### src/rtl/memory_stage_if.sv
// Data-memory request/response bus between the MEM stage and data memory.
interface memory_stage_if;
    logic        mem_req;
    logic        mem_we;
    logic [63:0] mem_addr;
    logic [63:0] mem_wdata;
    logic [63:0] mem_rdata;
    logic        mem_ready;

    modport master (
        output mem_req, mem_we, mem_addr, mem_wdata,
        input  mem_rdata, mem_ready
    );

    modport slave (
        input  mem_req, mem_we, mem_addr, mem_wdata,
        output mem_rdata, mem_ready
    );
endinterface

### src/rtl/memory_stage.sv
// Pipeline MEM stage: EX/MEM register, ready-based data-memory access with
// wait-cycle timeout, upstream stall, and registered MEM/WB results.
module memory_stage #(
    parameter int TIMEOUT = 16
) (
    input  logic               clk,
    input  logic               reset,
    input  logic [63:0]        ALUResult_EX,
    input  logic [63:0]        RdData2_EX,
    input  logic [4:0]         Rd_EX,
    input  logic               MemWrite_EX,
    input  logic               MemToReg_EX,
    input  logic               RegWrite_EX,
    input  logic               valid_EX,
    output logic               stall_MEM,
    memory_stage_if.master     mem,
    output logic [63:0]        ALUResult_MEMREG,
    output logic [4:0]         Rd_MEMREG,
    output logic               RegWrite_MEMREG,
    output logic [63:0]        WrData_MEM,
    output logic [4:0]         Rd_MEM,
    output logic               RegWrite_MEM,
    output logic               valid_MEM,
    output logic               fault_MEM
);

    typedef enum logic {S_IDLE, S_WAIT} state_t;

    localparam logic [7:0] CNT_LAST = 8'(TIMEOUT - 1);

    state_t      state, next_state;
    logic [7:0]  wait_cnt;

    // EX/MEM register contents
    logic [63:0] alu_p0;
    logic [63:0] rd2_p0;
    logic [4:0]  rd_p0;
    logic        mw_p0;
    logic        m2r_p0;
    logic        rw_p0;
    logic        vld_p0;

    logic        is_mem_p0;
    logic        misaligned_p0;
    logic        timeout;
    logic        fault;
    logic        ex_aligned_mem;
    logic [63:0] wb_data;

    // Next state, handshake outputs, stall and completion result
    always_comb begin
        next_state     = state;
        stall_MEM      = 1'b0;
        timeout        = 1'b0;
        mem.mem_req    = 1'b0;
        mem.mem_we     = 1'b0;
        mem.mem_addr   = alu_p0;
        mem.mem_wdata  = rd2_p0;
        is_mem_p0      = vld_p0 & (mw_p0 | m2r_p0);
        misaligned_p0  = is_mem_p0 & (alu_p0[2:0] != 3'b000);
        ex_aligned_mem = valid_EX & (MemWrite_EX | MemToReg_EX) &
                         (ALUResult_EX[2:0] == 3'b000);

        if (state == S_WAIT) begin
            mem.mem_req = 1'b1;
            mem.mem_we  = mw_p0;
            timeout     = !mem.mem_ready && (wait_cnt == CNT_LAST);
            stall_MEM   = !mem.mem_ready && !timeout;
        end

        // Every non-stalled edge completes R and reloads it from EX
        if (!stall_MEM) begin
            next_state = ex_aligned_mem ? S_WAIT : S_IDLE;
        end

        fault = misaligned_p0 | timeout;
        if (fault) begin
            wb_data = 64'd0;
        end else if (m2r_p0) begin
            wb_data = mem.mem_rdata;
        end else begin
            wb_data = alu_p0;
        end
    end

    // State register and wait-cycle counter
    always_ff @(posedge clk) begin
        if (!reset) begin
            state    <= S_IDLE;
            wait_cnt <= 8'd0;
        end else begin
            state    <= next_state;
            wait_cnt <= stall_MEM ? wait_cnt + 8'd1 : 8'd0;
        end
    end

    // EX/MEM register: loads whenever the stage is not stalled
    always_ff @(posedge clk) begin
        if (!reset) begin
            alu_p0 <= 64'd0;
            rd2_p0 <= 64'd0;
            rd_p0  <= 5'd0;
            mw_p0  <= 1'b0;
            m2r_p0 <= 1'b0;
            rw_p0  <= 1'b0;
            vld_p0 <= 1'b0;
        end else if (!stall_MEM) begin
            alu_p0 <= ALUResult_EX;
            rd2_p0 <= RdData2_EX;
            rd_p0  <= Rd_EX;
            mw_p0  <= MemWrite_EX;
            m2r_p0 <= MemToReg_EX;
            rw_p0  <= RegWrite_EX;
            vld_p0 <= valid_EX;
        end
    end

    // MEM/WB register: retires R on completion, inserts a bubble while stalled
    always_ff @(posedge clk) begin
        if (!reset) begin
            WrData_MEM   <= 64'd0;
            Rd_MEM       <= 5'd0;
            RegWrite_MEM <= 1'b0;
            valid_MEM    <= 1'b0;
            fault_MEM    <= 1'b0;
        end else if (stall_MEM) begin
            RegWrite_MEM <= 1'b0;
            valid_MEM    <= 1'b0;
            fault_MEM    <= 1'b0;
        end else begin
            WrData_MEM   <= wb_data;
            Rd_MEM       <= rd_p0;
            RegWrite_MEM <= rw_p0 & vld_p0 & !fault;
            valid_MEM    <= vld_p0;
            fault_MEM    <= fault;
        end
    end

    assign ALUResult_MEMREG = alu_p0;
    assign Rd_MEMREG        = rd_p0;
    assign RegWrite_MEMREG  = rw_p0 & vld_p0;

endmodule

### src/flat_wrapper.sv
// flat-port wrapper written by rule: the top's interface ports become plain ports
module memory_stage_flat 
#(
    parameter int TIMEOUT = 16
)
  (clk, reset, ALUResult_EX, RdData2_EX, Rd_EX, MemWrite_EX, MemToReg_EX, RegWrite_EX, valid_EX, stall_MEM, ALUResult_MEMREG, Rd_MEMREG, RegWrite_MEMREG, WrData_MEM, Rd_MEM, RegWrite_MEM, valid_MEM, fault_MEM, mem_mem_req, mem_mem_we, mem_mem_addr, mem_mem_wdata, mem_mem_rdata, mem_mem_ready);
  memory_stage_if mem_i ();
  input  logic clk;
  input  logic reset;
  input  logic [63:0] ALUResult_EX;
  input  logic [63:0] RdData2_EX;
  input  logic [4:0] Rd_EX;
  input  logic MemWrite_EX;
  input  logic MemToReg_EX;
  input  logic RegWrite_EX;
  input  logic valid_EX;
  output logic stall_MEM;
  output logic [63:0] ALUResult_MEMREG;
  output logic [4:0] Rd_MEMREG;
  output logic RegWrite_MEMREG;
  output logic [63:0] WrData_MEM;
  output logic [4:0] Rd_MEM;
  output logic RegWrite_MEM;
  output logic valid_MEM;
  output logic fault_MEM;
  output wire logic [$bits(mem_i.mem_req)-1:0] mem_mem_req;
  output wire logic [$bits(mem_i.mem_we)-1:0] mem_mem_we;
  output wire logic [$bits(mem_i.mem_addr)-1:0] mem_mem_addr;
  output wire logic [$bits(mem_i.mem_wdata)-1:0] mem_mem_wdata;
  input wire logic [$bits(mem_i.mem_rdata)-1:0] mem_mem_rdata;
  input wire logic [$bits(mem_i.mem_ready)-1:0] mem_mem_ready;
  assign mem_mem_req = mem_i.mem_req;
  assign mem_mem_we = mem_i.mem_we;
  assign mem_mem_addr = mem_i.mem_addr;
  assign mem_mem_wdata = mem_i.mem_wdata;
  assign mem_i.mem_rdata = mem_mem_rdata;
  assign mem_i.mem_ready = mem_mem_ready;
  memory_stage #(.TIMEOUT(TIMEOUT)) u_core (.clk(clk), .reset(reset), .ALUResult_EX(ALUResult_EX), .RdData2_EX(RdData2_EX), .Rd_EX(Rd_EX), .MemWrite_EX(MemWrite_EX), .MemToReg_EX(MemToReg_EX), .RegWrite_EX(RegWrite_EX), .valid_EX(valid_EX), .stall_MEM(stall_MEM), .mem(mem_i), .ALUResult_MEMREG(ALUResult_MEMREG), .Rd_MEMREG(Rd_MEMREG), .RegWrite_MEMREG(RegWrite_MEMREG), .WrData_MEM(WrData_MEM), .Rd_MEM(Rd_MEM), .RegWrite_MEM(RegWrite_MEM), .valid_MEM(valid_MEM), .fault_MEM(fault_MEM));
endmodule
### config.mk
export PLATFORM = asap7
export DESIGN_NAME = memory_stage_flat
export DESIGN_NICKNAME = d
export VERILOG_FILES = /design/src/rtl/memory_stage_if.sv /design/src/rtl/memory_stage.sv /design/src/flat_wrapper.sv
export SDC_FILE = /design/constraint.sdc
export NUM_CORES = 1
export LEC_CHECK = 0
export CAP_MARGIN = 10
export CORE_ASPECT_RATIO = 0.8
export CORE_MARGIN = 1.5
export CORE_UTILIZATION = 68
export CORNER = BC
export CTS_CLUSTER_SIZE = 28
export DETAILED_ROUTE_END_ITERATION = 10
export DONT_BUFFER_PORTS = 1
export PLACE_DENSITY_LB_ADDON = 0.2
export REMOVE_ABC_BUFFERS = 1
export SLEW_MARGIN = 25
export SYNTH_ARGS = -nofsm -noshare
export SYNTH_HDL_FRONTEND = slang
export SYNTH_SLANG_ARGS = --single-unit
### constraint.sdc
# times in ps, capacitances in fF
create_clock -name clk -period 475 [get_ports clk]
set_input_delay 47.5 -clock clk [delete_from_list [all_inputs] [get_ports clk]]
set_output_delay 47.5 -clock clk [all_outputs]
set_load 1 [all_outputs]
Yosys cells after proc, flatten, opt, wreduce, memory -nomap -nowiden
Index checks and enable logic that the tools add are counted.

Mux-type cells: 7. Shifts and indexed selects: 0. Div/mod/pow operators: 0. Bitwise gates (word level): 10. Equal/unequal tests: 1. Multipliers: 0. $add $sub $neg: 1. Reductions and logical operators: 9. Order comparisons: 0.

Operators with widths (count): $mux 64 (2); $add 8x1->8 const B (1); $eq 8x4->1 const B (1); $and 1x1->1 (6); $mux 1 (5); $logic_not 1->1 (3); $logic_not 3->1 (1); $or 1x1->1 (3); $reduce_bool 3->1 (1); $logic_and 1x1->1 (2); $reduce_and 2->1 (1); $reduce_or 2->1 (1); $not 1->1 (1).

Bits in writable memories: 0. Logic and storage cells: 42. Bits in latches: 0. Bits in registers: 218. Input bits: 204. Memories kept: 0. Output and inout port bits: 273. Bits in read-only memories: 0.

Depth between registers and ports, before layout
Gate-level depths: netlist of the first run.

Depth after elaboration: 6. Gate-level depth with buffers: 8. Gate-level depth less buffers: 6.

Worst setup path after synthesis of the first run
Ideal clock, no wire load.

Kind: reg-to-output. Start point: reg u_core.wait_cnt[0]. End point: out stall_MEM. Path buffers: 2. Data required time: 427.5 ps. Path slack: 259.0 ps. Stages on the path, launching flop included: 7. Data arrival time: 168.5 ps. Cells stage by stage: DFFHQNx1 > OR4x2 > NOR3x1 > OR3x4 > INVx4 > BUFx6f > BUFx3.

Longest elaborated chain between the ends: 5.

Ends and longest elaborated chain: start: declaration (RTL line memory_stage.sv:32) `logic [7:0] wait_cnt;`; start signal: assignment (RTL line memory_stage.sv:93) `wait_cnt <= stall_MEM ? wait_cnt + 8'd1 : 8'd0;`; $eq 8x4->1 (RTL line memory_stage.sv:67) `timeout = !mem.mem_ready && (wait_cnt == CNT_LAST);`; $logic_and 1x1->1 (RTL line memory_stage.sv:67); $logic_not 1->1 (RTL line memory_stage.sv:68) `stall_MEM = !mem.mem_ready && !timeout;`; $logic_and 1x1->1 (RTL line memory_stage.sv:68); $mux 1 (RTL line memory_stage.sv:64) `if (state == S_WAIT) begin`; end: declaration (RTL line flat_wrapper.sv:17) `output logic stall_MEM;`.

Every way passes these cells.

Worst setup path after layout of the first run
Same ends and word-level chain as after synthesis.

==> impl_metrics.json, run 1 <==
{
  "status": "finished clean",
  "dr.pass1.iters": 4,
  "rsz0062_at_grt": "no",
  "cp_max_fo": 61,
  "critPathTopFamily": "simple AND/OR/NAND/NOR gates",
  "layout-drive-gt1-share_pct": 48.5,
  "maxCapViolations": 0,
  "gp_congestion": 0.591,
  "use_m2_pct": 25.1,
  "regToRegSetupSlack_ps": 92,
  "die_w_um": 19.1,
  "timing.fmax_mhz": 2590,
  "ant_nets": 0,
  "power_density_nw_per_um2": 9570,
  "ys_warn_count": 1,
  "start_util_pct": 69.3,
  "dr_wl_m3_um": 1520,
  "holdCritStartpoint": "mem_mem_rdata[32]",
  "min_period_ps": 385,
  "postPlaceCellArea_um2": 134,
  "io_buffers": 0,
  "die_h_um": 15.9,
  "min_path_type": "in2reg",
  "holdPathStages": 4,
  "p_leak_uw": 0.0949,
  "final_nets": 1478,
  "cp-start-kind": "flop",
  "vias_per_cell": 7.45,
  "grt_max_degree": 137,
  "dr_wl_m4_um": 648,
  "r2r_start": "u_core.wait_cnt[0]$_SDFF_PN0_",
  "clk_pin_slew_worst_paths_ps": 12,
  "arrival_ps": 338,
  "holdPathEnd": "u_core.WrData_MEM[32]$_SDFFE_PN0N_",
  "cts_setup_buffers": 0,
  "io_pins": 477,
  "cp.required_ps": 428,
  "crit_buf_inv": 1,
  "endpoint_kind": "output port",
  "cts-root-buf": "BUFx4",
  "ir_worst_vdd_mv": 5.01,
  "syn_to_final_growth_pct": 10.5,
  "worstPathCellList": "OR4x2 > NOR3x1 > OR3x4 > INVx4",
  "r2r-end": "u_core.state$_SDFFE_PN0N_",
  "grt_pass1_vias": 8513,
  "grt_pass1_wl_um": 4780,
  "hpwl_um": 2380,
  "cpMaxStageDelayCell": "INVx4",
  "cts_tree": "done",
  "slew_headroom_pct": 26.0,
  "busiest_layer": "M2",
  "diodes": 0,
  "gr-usage-m3_pct": 21.4,
  "drv_slew": 0,
  "cts_buffers": 24,
  "core_area_um2": 204,
  "yosysSeqAreaShare_pct": 44.9,
  "final_hold_viol_count": 0,
  "die_area_um2": 304,
  "grt_overflow": 0,
  "synth_top_area_share_pct": 44.9,
  "critPathMaxStageDelay_ps": 67,
  "rr_worst_depth": 8,
  "setup_viol": 0,
  "finClkSkew_ps": 5.10,
  "finalWorstSetupSlack_ps": 89.5,
  "avgRoutedWirePerCell_um": 2.60,
  "hold_slack_ps": 3.38,
  "wl_m2_um": 1130,
  "syn_area_um2": 141,
  "worstSetupPathType": "reg2out",
  "cts_max_level": 1,
  "rows": 47,
  "drt_iter0_drc": 340,
  "synth.ff_latch_count": 218,
  "clk_path_buf_depth": 3,
  "ys.flop_type": "DFFHQNx1",
  "final_cell_area_um2": 156,
  "grt_usage_pct": 12.3,
  "avgSynthCellArea_um2": 0.123,
  "drc": 0,
  "grt_use_m4_pct": 9.55,
  "final_core_util_pct": 76.6,
  "synth-async-reset-ratio_pct": 0,
  "final.period_utilization_pct": 81.2,
  "num_vias": 10288,
  "cts_sinks": 218,
  "worst_pin_slew_ps": 237,
  "drt-total-wl_um": 3590,
  "syn_inst": 1147,
  "synth_area_leaders": "DFFHQNx1 (45%), OA211x2 (11%), INVx1 (8.5%)",
  "pre_cts_ws_ps": 146,
  "clk_latency_ps": 70,
  "synth.distinct_cells": 25,
  "synth_top_area_cell": "DFFHQNx1"
}
-- sequential cells by signal, indices dropped and copies added, names as in the netlist --
signal,count
u_core.Rd_MEMREG,5
u_core.valid_MEM,1
u_core.WrData_MEM,64
u_core.fault_MEM,1
u_core.rw_p0,1
u_core.ALUResult_MEMREG,64
u_core.wait_cnt,8
u_core.mw_p0,1
u_core.vld_p0,1
u_core.Rd_MEM,5
u_core.RegWrite_MEM,1
u_core.m2r_p0,1
u_core.state,1
u_core.mem.mem_wdata,64
-- worst max-delay path by stage --
stage	to	slack, ps	startpoint	cells past startpoint
2_1_floorplan	u_core.RegWrite_MEM$_SDFF_PP0_	-140	u_core.m2r_p0$_SDFFE_PN0N_	4
3_3_place_gp	u_core.mem.mem_wdata[0]$_SDFFE_PN0N_	151	u_core.wait_cnt[0]$_SDFF_PN0_	7
3_5_place_dp	u_core.mem.mem_wdata[0]$_SDFFE_PN0N_	146	u_core.wait_cnt[0]$_SDFF_PN0_	7
4_1_cts	stall_MEM	130	u_core.wait_cnt[0]$_SDFF_PN0_	4
5_1_grt	stall_MEM	89	u_core.wait_cnt[0]$_SDFF_PN0_	4
6_report	stall_MEM	90	u_core.wait_cnt[0]$_SDFF_PN0_	4
-- logic make-up after synthesis --
family          share of synthesized area (%)
flops                                    44.9
buf+inv                                  16.5
compound gates                           23.9
simple gates                             14.3
xor+xnor                                0.340
-- layout make-up --
class / count / area (um^2)
Clock buffer: 39 / 5.57
Fill cell: 841 / 47.9
Inverter: 275 / 12.1
Multi-Input combinational cell: 515 / 54.5
Sequential cell: 218 / 63.6
Tap cell: 94 / 2.74
Timing Repair Buffer: 240 / 17.8
-- through the flow --
stage                     std cells  setup TNS, ps  power [uW]
final                          1381              0        1500
after global placement         1109              0         947
after detailed placement       1109              0         949
after global routing           1381              0        1530
after floorplan                1008          -8235         938
after CTS                      1227              0        1470
-- power breakdown --
part | internal [uW] | switching, uW
Sequential | 730 | 19.6
Combinational | 122 | 107
Clock | 282 | 236
-- routing by layer --
metal | share of wire, % | vias up
M1 | - | 3801
M2 | 31 | 5067
M3 | 42 | 1070
M4 | 18 | 350
M5 | 8.4 | 0
M6 | 0 | 0
M7 | 0 | -
-- synthesized netlist by cell type (5+ instances only) --
master and n:
NAND2x1 73, DFFHQNx1 218, OAI22x1 64, OA21x2 65, AOI21x1 6, OR2x2 134, INVx1 274, AND3x1 5
AO21x1 6, BUFx6f 13, OR3x1 5, BUFx2 122, OA211x2 138
-- timing repair --
action | 4_1_cts | 5_1_grt
gates resized for setup | 0 | 0
hold buffers | 79 | 154
endpoints found under the hold margin | 84 | 153
-- tightest hold or removal path: stages --
cell     delay [ps]
BUFx2            11
INVx1             4
OA21x2           14
OAI22x1           6
-- placed cells by master (no fill, tap or decap), types with 2 or more instances in the layout --
| cell | netlist | layout |
|---|---|---|
| OR2x2 | 134 | 134 |
| OAI21x1 | 4 | 4 |
| INVx1 | 274 | 274 |
| AO21x1 | 6 | 6 |
| AND3x1 | 5 | 5 |
| BUFx4f | 0 | 9 |
| XOR2x2 | 2 | 2 |
| AOI21x1 | 6 | 6 |
| BUFx6f | 13 | 4 |
| DFFHQNx1 | 218 | 217 |
| OA21x2 | 65 | 65 |
| OA211x2 | 138 | 138 |
| NAND2x1 | 73 | 72 |
| BUFx2 | 122 | 238 |
| NOR2x1 | 4 | 4 |
| OAI22x1 | 64 | 64 |
| BUFx4 | 0 | 3 |
| BUFx8 | 0 | 22 |
| AND4x1 | 4 | 4 |
| BUFx3 | 3 | 3 |
| OR3x1 | 5 | 5 |
No activity file was read; power rests on OpenSTA's default activity.
==> run 2: changes to the inputs <==
--- a/config.mk
+++ b/config.mk
@@ -8,7 +8,7 @@
 export CAP_MARGIN = 10
 export CORE_ASPECT_RATIO = 0.8
 export CORE_MARGIN = 1.5
-export CORE_UTILIZATION = 68
+export CORE_UTILIZATION = 57
 export CORNER = BC
 export CTS_CLUSTER_SIZE = 28
 export DETAILED_ROUTE_END_ITERATION = 10
==> constraint.sdc (replaced) <==
# times in ps, capacitances in fF
create_clock -name clk -period 324 [get_ports clk]
set_input_delay 32.4 -clock clk [delete_from_list [all_inputs] [get_ports clk]]
set_output_delay 32.4 -clock clk [all_outputs]
set_load 1 [all_outputs]
==> run 2 against run 1 <==
Against the previous run: the flow now finishes with violations (negative setup slack); via count is 14% higher; clock-buffer cell count up 3; worst setup slack worse by 93 ps; die area rose by 16%; sequential cell count is the same; largest cell class unchanged; highest routed layer unchanged.
==> impl_metrics.json, run 2 (synthesis gave the netlist of run 1 again) <==
{
  "status": "finished, violations left",
  "violations": "negative setup slack",
  "grt_max_degree": 143,
  "timing.fmax_mhz": 3050,
  "cts_buffers": 25,
  "cts-root-buf": "BUFx4",
  "wl_m2_um": 1260,
  "gp_congestion": 0.580,
  "clk_latency_ps": 70,
  "tns_ps": -3.71,
  "setup_viol": 1,
  "num_vias": 11706,
  "arrival_ps": 295,
  "power_density_nw_per_um2": 13500,
  "diodes": 0,
  "cts_sinks": 218,
  "grt_overflow": 0,
  "worstPathCellList": "OR4x2 > NOR3x1 > OR3x4 > INVx4 > BUFx6f",
  "clkPwrFrac_pct": 35.9,
  "dr.pass1.iters": 4,
  "worst_pin_slew_ps": 156,
  "min_path_type": "in2reg",
  "crit_buf_inv": 2,
  "finClkSkew_ps": 5.08,
  "final_nets": 1738,
  "endpoint_kind": "output port",
  "cp-start-kind": "flop",
  "grt_pass1_wl_um": 5190,
  "drt_iter0_drc": 362,
  "drc": 0,
  "p_leak_uw": 0.110,
  "cpMaxStageDelayCell": "DFFHQNx1",
  "p_int_uw": 1800,
  "swShare_pct": 24.3,
  "switching_power_uw": 580,
  "final.period_utilization_pct": 101,
  "min_period_ps": 328,
  "ant_nets": 0,
  "final_cell_mix": "BUFx2 (492), INVx1 (274), DFFHQNx1 (217), OA211x2 (138), OR2x2 (134)",
  "syn_to_final_growth_pct": 25.2,
  "cp.required_ps": 292,
  "io_buffers": 0,
  "drv_slew": 0,
  "final_core_util_pct": 73.3,
  "die_w_um": 20.6,
  "finalWorstSetupSlack_ps": -3.71,
  "placed_cells": 1122,
  "rows": 51,
  "avgRoutedWirePerCell_um": 2.44,
  "start_util_pct": 58.5,
  "clk_pin_slew_worst_paths_ps": 13,
  "slew_headroom_pct": 51.1,
  "cts_tree": "done",
  "grt_usage_pct": 11.6,
  "cts_max_level": 1,
  "pre_cts_ws_ps": 54.6,
  "final_hold_viol_count": 0,
  "seqPwrFrac_pct": 46.1,
  "worstSetupPathType": "reg2out",
  "io_pins": 477,
  "vias_per_cell": 7.09,
  "drt-total-wl_um": 4030,
  "clk_path_buf_depth": 3,
  "stdcell_count": 1652,
  "maxCapViolations": 0,
  "comb_power_share_pct": 18.0,
  "top_layer_used": "M5",
  "layout-drive-gt1-share_pct": 57.2,
  "cp_max_fo": 51,
  "dr_wl_m4_um": 704,
  "die_area_um2": 352,
  "dr_wl_m3_um": 1800,
  "ir_worst_vdd_mv": 3.60,
  "die_h_um": 17.1,
  "grt_pass1_vias": 9258,
  "hpwl_um": 2410,
  "critPathMaxStageDelay_ps": 49,
  "core_area_um2": 242,
  "final_common_cell": "BUFx2",
  "critPathTopFamily": "simple AND/OR/NAND/NOR gates"
}
run 2: power groups by stage:
stage / clock network, uW / registers (uW) / logic (uW)
2_1_floorplan: 0 / 1130 / 240
3_3_place_gp: 0 / 1130 / 264
3_5_place_dp: 0 / 1130 / 266
4_1_cts: 858 / 1100 / 349
5_1_grt: 888 / 1100 / 445
6_report: 855 / 1100 / 430
run 2: tightest hold or removal path: stages:
cell and delay, ps:
BUFx2 11, BUFx2 13, OA211x2 21, BUFx2 13
run 2: per-stage QoR:
step	hold slack [ps]	cell area (um^2)	power (uW)
floorplan	31.9	130	1370
global placement	35.2	135	1390
detailed placement	35.1	135	1390
CTS	-15.8	158	2310
global route	3.40	177	2430
finish	7.80	177	2380
run 2: routing by layer:
layer,global-route usage (%),up-vias
M7,0,-
M2,23.2,5818
M1,-,4324
M4,8.40,325
M5,4.26,0
M3,21.3,1239
M6,0,0
run 2: cell type report:
cell class	count	area [um^2]
timing repair buffer	499	37.5
clock inverter	1	0.0729
tap	102	2.97
clock buffer	42	6.37
inverter	275	12.1
sequential	218	63.6
multi-input combinational	515	54.5
fill	946	64.5
run 2: path summary, 6_finish.rpt:
check	start	end	slack, ps	cells past startpoint
hold reg to reg	u_core.Rd_MEMREG[1]$_SDFFE_PN0N_	u_core.Rd_MEM[1]$_SDFFE_PN0N_	32	1
hold / removal	RegWrite_EX	u_core.rw_p0$_SDFFE_PN0N_	8	4
setup reg to reg	u_core.wait_cnt[0]$_SDFF_PN0_	u_core.ALUResult_MEMREG[47]$_SDFFE_PN0N_	31	8
setup / recovery	u_core.wait_cnt[0]$_SDFF_PN0_	stall_MEM	-4	5
run 2: timing repair:
item / CTS / global route
setup buffers: 0 / 0
hold buffers: 235 / 250
hold endpoints to repair: 211 / 129
==> run 3: changes to the inputs <==
--- a/config.mk
+++ b/config.mk
@@ -5,6 +5,7 @@
 export SDC_FILE = /design/constraint.sdc
 export NUM_CORES = 1
 export LEC_CHECK = 0
+export ABC_AREA = 1
 export CAP_MARGIN = 10
 export CORE_ASPECT_RATIO = 0.8
 export CORE_MARGIN = 1.5
==> run 3 against run 2 <==
Against the previous run: the run ends with negative hold slack unresolved; clock skew increased by 0.40 ps; synthesized area rose by 9.6%; global-route usage is 0.43 points higher; highest routed layer unchanged; power is 2.5% higher; critical path type unchanged.
==> impl_metrics.json, run 3 <==
{
  "cp.required_ps": 292,
  "power_density_nw_per_um2": 12300,
  "drt_iter0_drc": 284,
  "rows": 54,
  "syn_inst": 1230,
  "synth_top_area_cell": "DFFHQNx1",
  "num_vias": 12711,
  "final_common_cell": "BUFx2",
  "io_buffers": 0,
  "synth.ff_latch_count": 218,
  "layout-drive-gt1-share_pct": 37.5,
  "synth.distinct_cells": 21,
  "ys.flop_type": "DFFHQNx1",
  "ys_warn_count": 1,
  "arrival_ps": 262,
  "cts_sinks": 218,
  "min_period_ps": 294,
  "worst_pin_slew_ps": 207,
  "rr_worst_depth": 8,
  "min_path_type": "in2reg",
  "cts_buffers": 25,
  "synth_compound_gate_area_share_pct": 22.4,
  "cp_max_fo": 67,
  "io_pins": 477,
  "finClkSkew_ps": 5.48,
  "die_h_um": 17.8,
  "hold_slack_ps": -6.53,
  "synth.most_common_cell": "INVx1",
  "die_area_um2": 381,
  "grt_usage_pct": 12.0,
  "synthSimpleGateAreaFrac_pct": 19.2,
  "synth-async-reset-ratio_pct": 0,
  "grt_max_degree": 134,
  "drv_slew": 0,
  "cts_setup_buffers": 0,
  "clk_latency_ps": 73,
  "cts-root-buf": "BUFx4",
  "hold_buffers": 255,
  "vias_per_cell": 6.98,
  "yosysSeqAreaShare_pct": 41.0,
  "worstSetupPathType": "reg2out",
  "endpoint_kind": "output port",
  "cts_resized": 0,
  "p_leak_uw": 0.109,
  "core_area_um2": 268,
  "clk_pin_slew_worst_paths_ps": 14,
  "final_cell_area_um2": 198,
  "grt_pass1_wl_um": 5880,
  "switching_power_uw": 653,
  "gp_congestion": 0.582,
  "final_cell_mix": "BUFx2 (563), INVx1 (354), DFFHQNx1 (218), OAI22x1 (142), NAND3x1 (129)",
  "syn_to_final_growth_pct": 28.0,
  "fill_cells": 1028,
  "synth_top_area_share_pct": 41.0,
  "syn_area_um2": 155,
  "maxCapViolations": 0,
  "slew_headroom_pct": 35.4,
  "holdPathStages": 5,
  "ir_worst_vdd_mv": 4.59,
  "grt_overflow": 0,
  "regArea_um2": 63.6,
  "ys_top_cells_by_count": "INVx1 (355), DFFHQNx1 (218), OAI22x1 (142), NAND3x1 (129), BUFx2 (121)",
  "drt-total-wl_um": 4520,
  "avgRoutedWirePerCell_um": 2.48,
  "tns_ps": 0,
  "drc": 0,
  "start_util_pct": 57.7,
  "die_w_um": 21.4,
  "final_nets": 1900,
  "timing.fmax_mhz": 3400,
  "grt_pass1_vias": 10356,
  "status": "finished, violations left",
  "p_int_uw": 1790,
  "postPlaceCellArea_um2": 150,
  "final.period_utilization_pct": 90.8,
  "seqPwrFrac_pct": 45.6,
  "setup_viol": 0,
  "synth_comb_area_leader": "compound AO/OA/AOI/OAI gates",
  "cp-start-kind": "flop",
  "final_hold_viol_count": 122,
  "synth_area_leaders": "DFFHQNx1 (41%), OAI22x1 (13%), NAND3x1 (13%)",
  "clkPwrFrac_pct": 36.3,
  "ant_nets": 0,
  "diodes": 0,
  "swShare_pct": 26.7,
  "dr.pass1.iters": 4,
  "avgSynthCellArea_um2": 0.126,
  "synth-xor-area-share_pct": 0.207,
  "hpwl_um": 2620,
  "multiInputGateArea_um2": 64.9,
  "rsz0062_at_grt": "no",
  "cts_tree": "done",
  "cts_max_level": 1,
  "comb_power_share_pct": 18.1,
  "synth_fa_ha_area_share_pct": 0,
  "clk_path_buf_depth": 3,
  "violations": "negative hold slack"
}
==> run 3: layout make-up <==
| type | count | share of cell area (%) |
|---|---|---|
| flip-flops and latches | 218 | 32.0 |
| clock inverters | 1 | 0.0367 |
| clock buffers | 43 | 3.32 |
| multi-input cells | 511 | 32.7 |
| well taps | 108 | 1.59 |
| repair buffers | 585 | 22.4 |
| inverters | 355 | 7.84 |
==> run 3: critical path: stages, from the launching register on <==
cell and delay, ps:
DFFHQNx1 48, NOR2x2 17, NAND2x2 20, INVx1 10, AOI21x1 17, BUFx6f 50
==> run 3: kinds of logic after synthesis <==
kind of cell	count (synthesis)
AOI/OAI and AO/OA	279
xor gates and xnor gates	2
buffers and inverters	501
DFF	218
and+or+nand+nor	230
==> run 3: worst paths after layout <==
check | to | from | slack, ps
worst max-delay path | stall_MEM | u_core.wait_cnt[0]$_SDFF_PN0_ | 30
worst min-delay path | u_core.mem.mem_wdata[28]$_SDFFE_PN0N_ | RdData2_EX[28] | -7
worst max register to register | u_core.ALUResult_MEMREG[51]$_SDFFE_PN0N_ | u_core.wait_cnt[0]$_SDFF_PN0_ | 84
worst min register to register | u_core.Rd_MEM[0]$_SDFFE_PN0N_ | u_core.Rd_MEM[0]$_SDFFE_PN0N_ | 35
==> run 3: per-stage QoR <==
stage	setup WS, ps	hold WS, ps	instances	utilization, %	power [uW]
after detailed placement	89.4	34.2	1217	56.0	1390
after floorplan	-745	33.0	1084	-	1420
after global routing	21.9	-9.91	1821	73.9	2490
after global placement	91.6	34.0	1217	56.0	1390
after CTS	31.1	-43.0	1516	65.4	2310
final	29.9	-6.53	1821	73.9	2440
==> run 3: power groups by stage <==
stage	combinational, uW	sequential, uW	clock, uW
floorplan	279	1140	0
global placement	248	1140	0
detailed placement	250	1140	0
CTS	319	1110	881
global route	459	1120	917
finish	443	1110	886
==> run 3: per-layer routing <==
metal  wire [um]  track usage [%]  up-vias
M1             -                -     4694
M3          2140             21.9     1263
M2          1340             24.4     6425
M7             0                0        -
M6             0                0        0
M4           792             8.44      329
M5           246             4.70        0
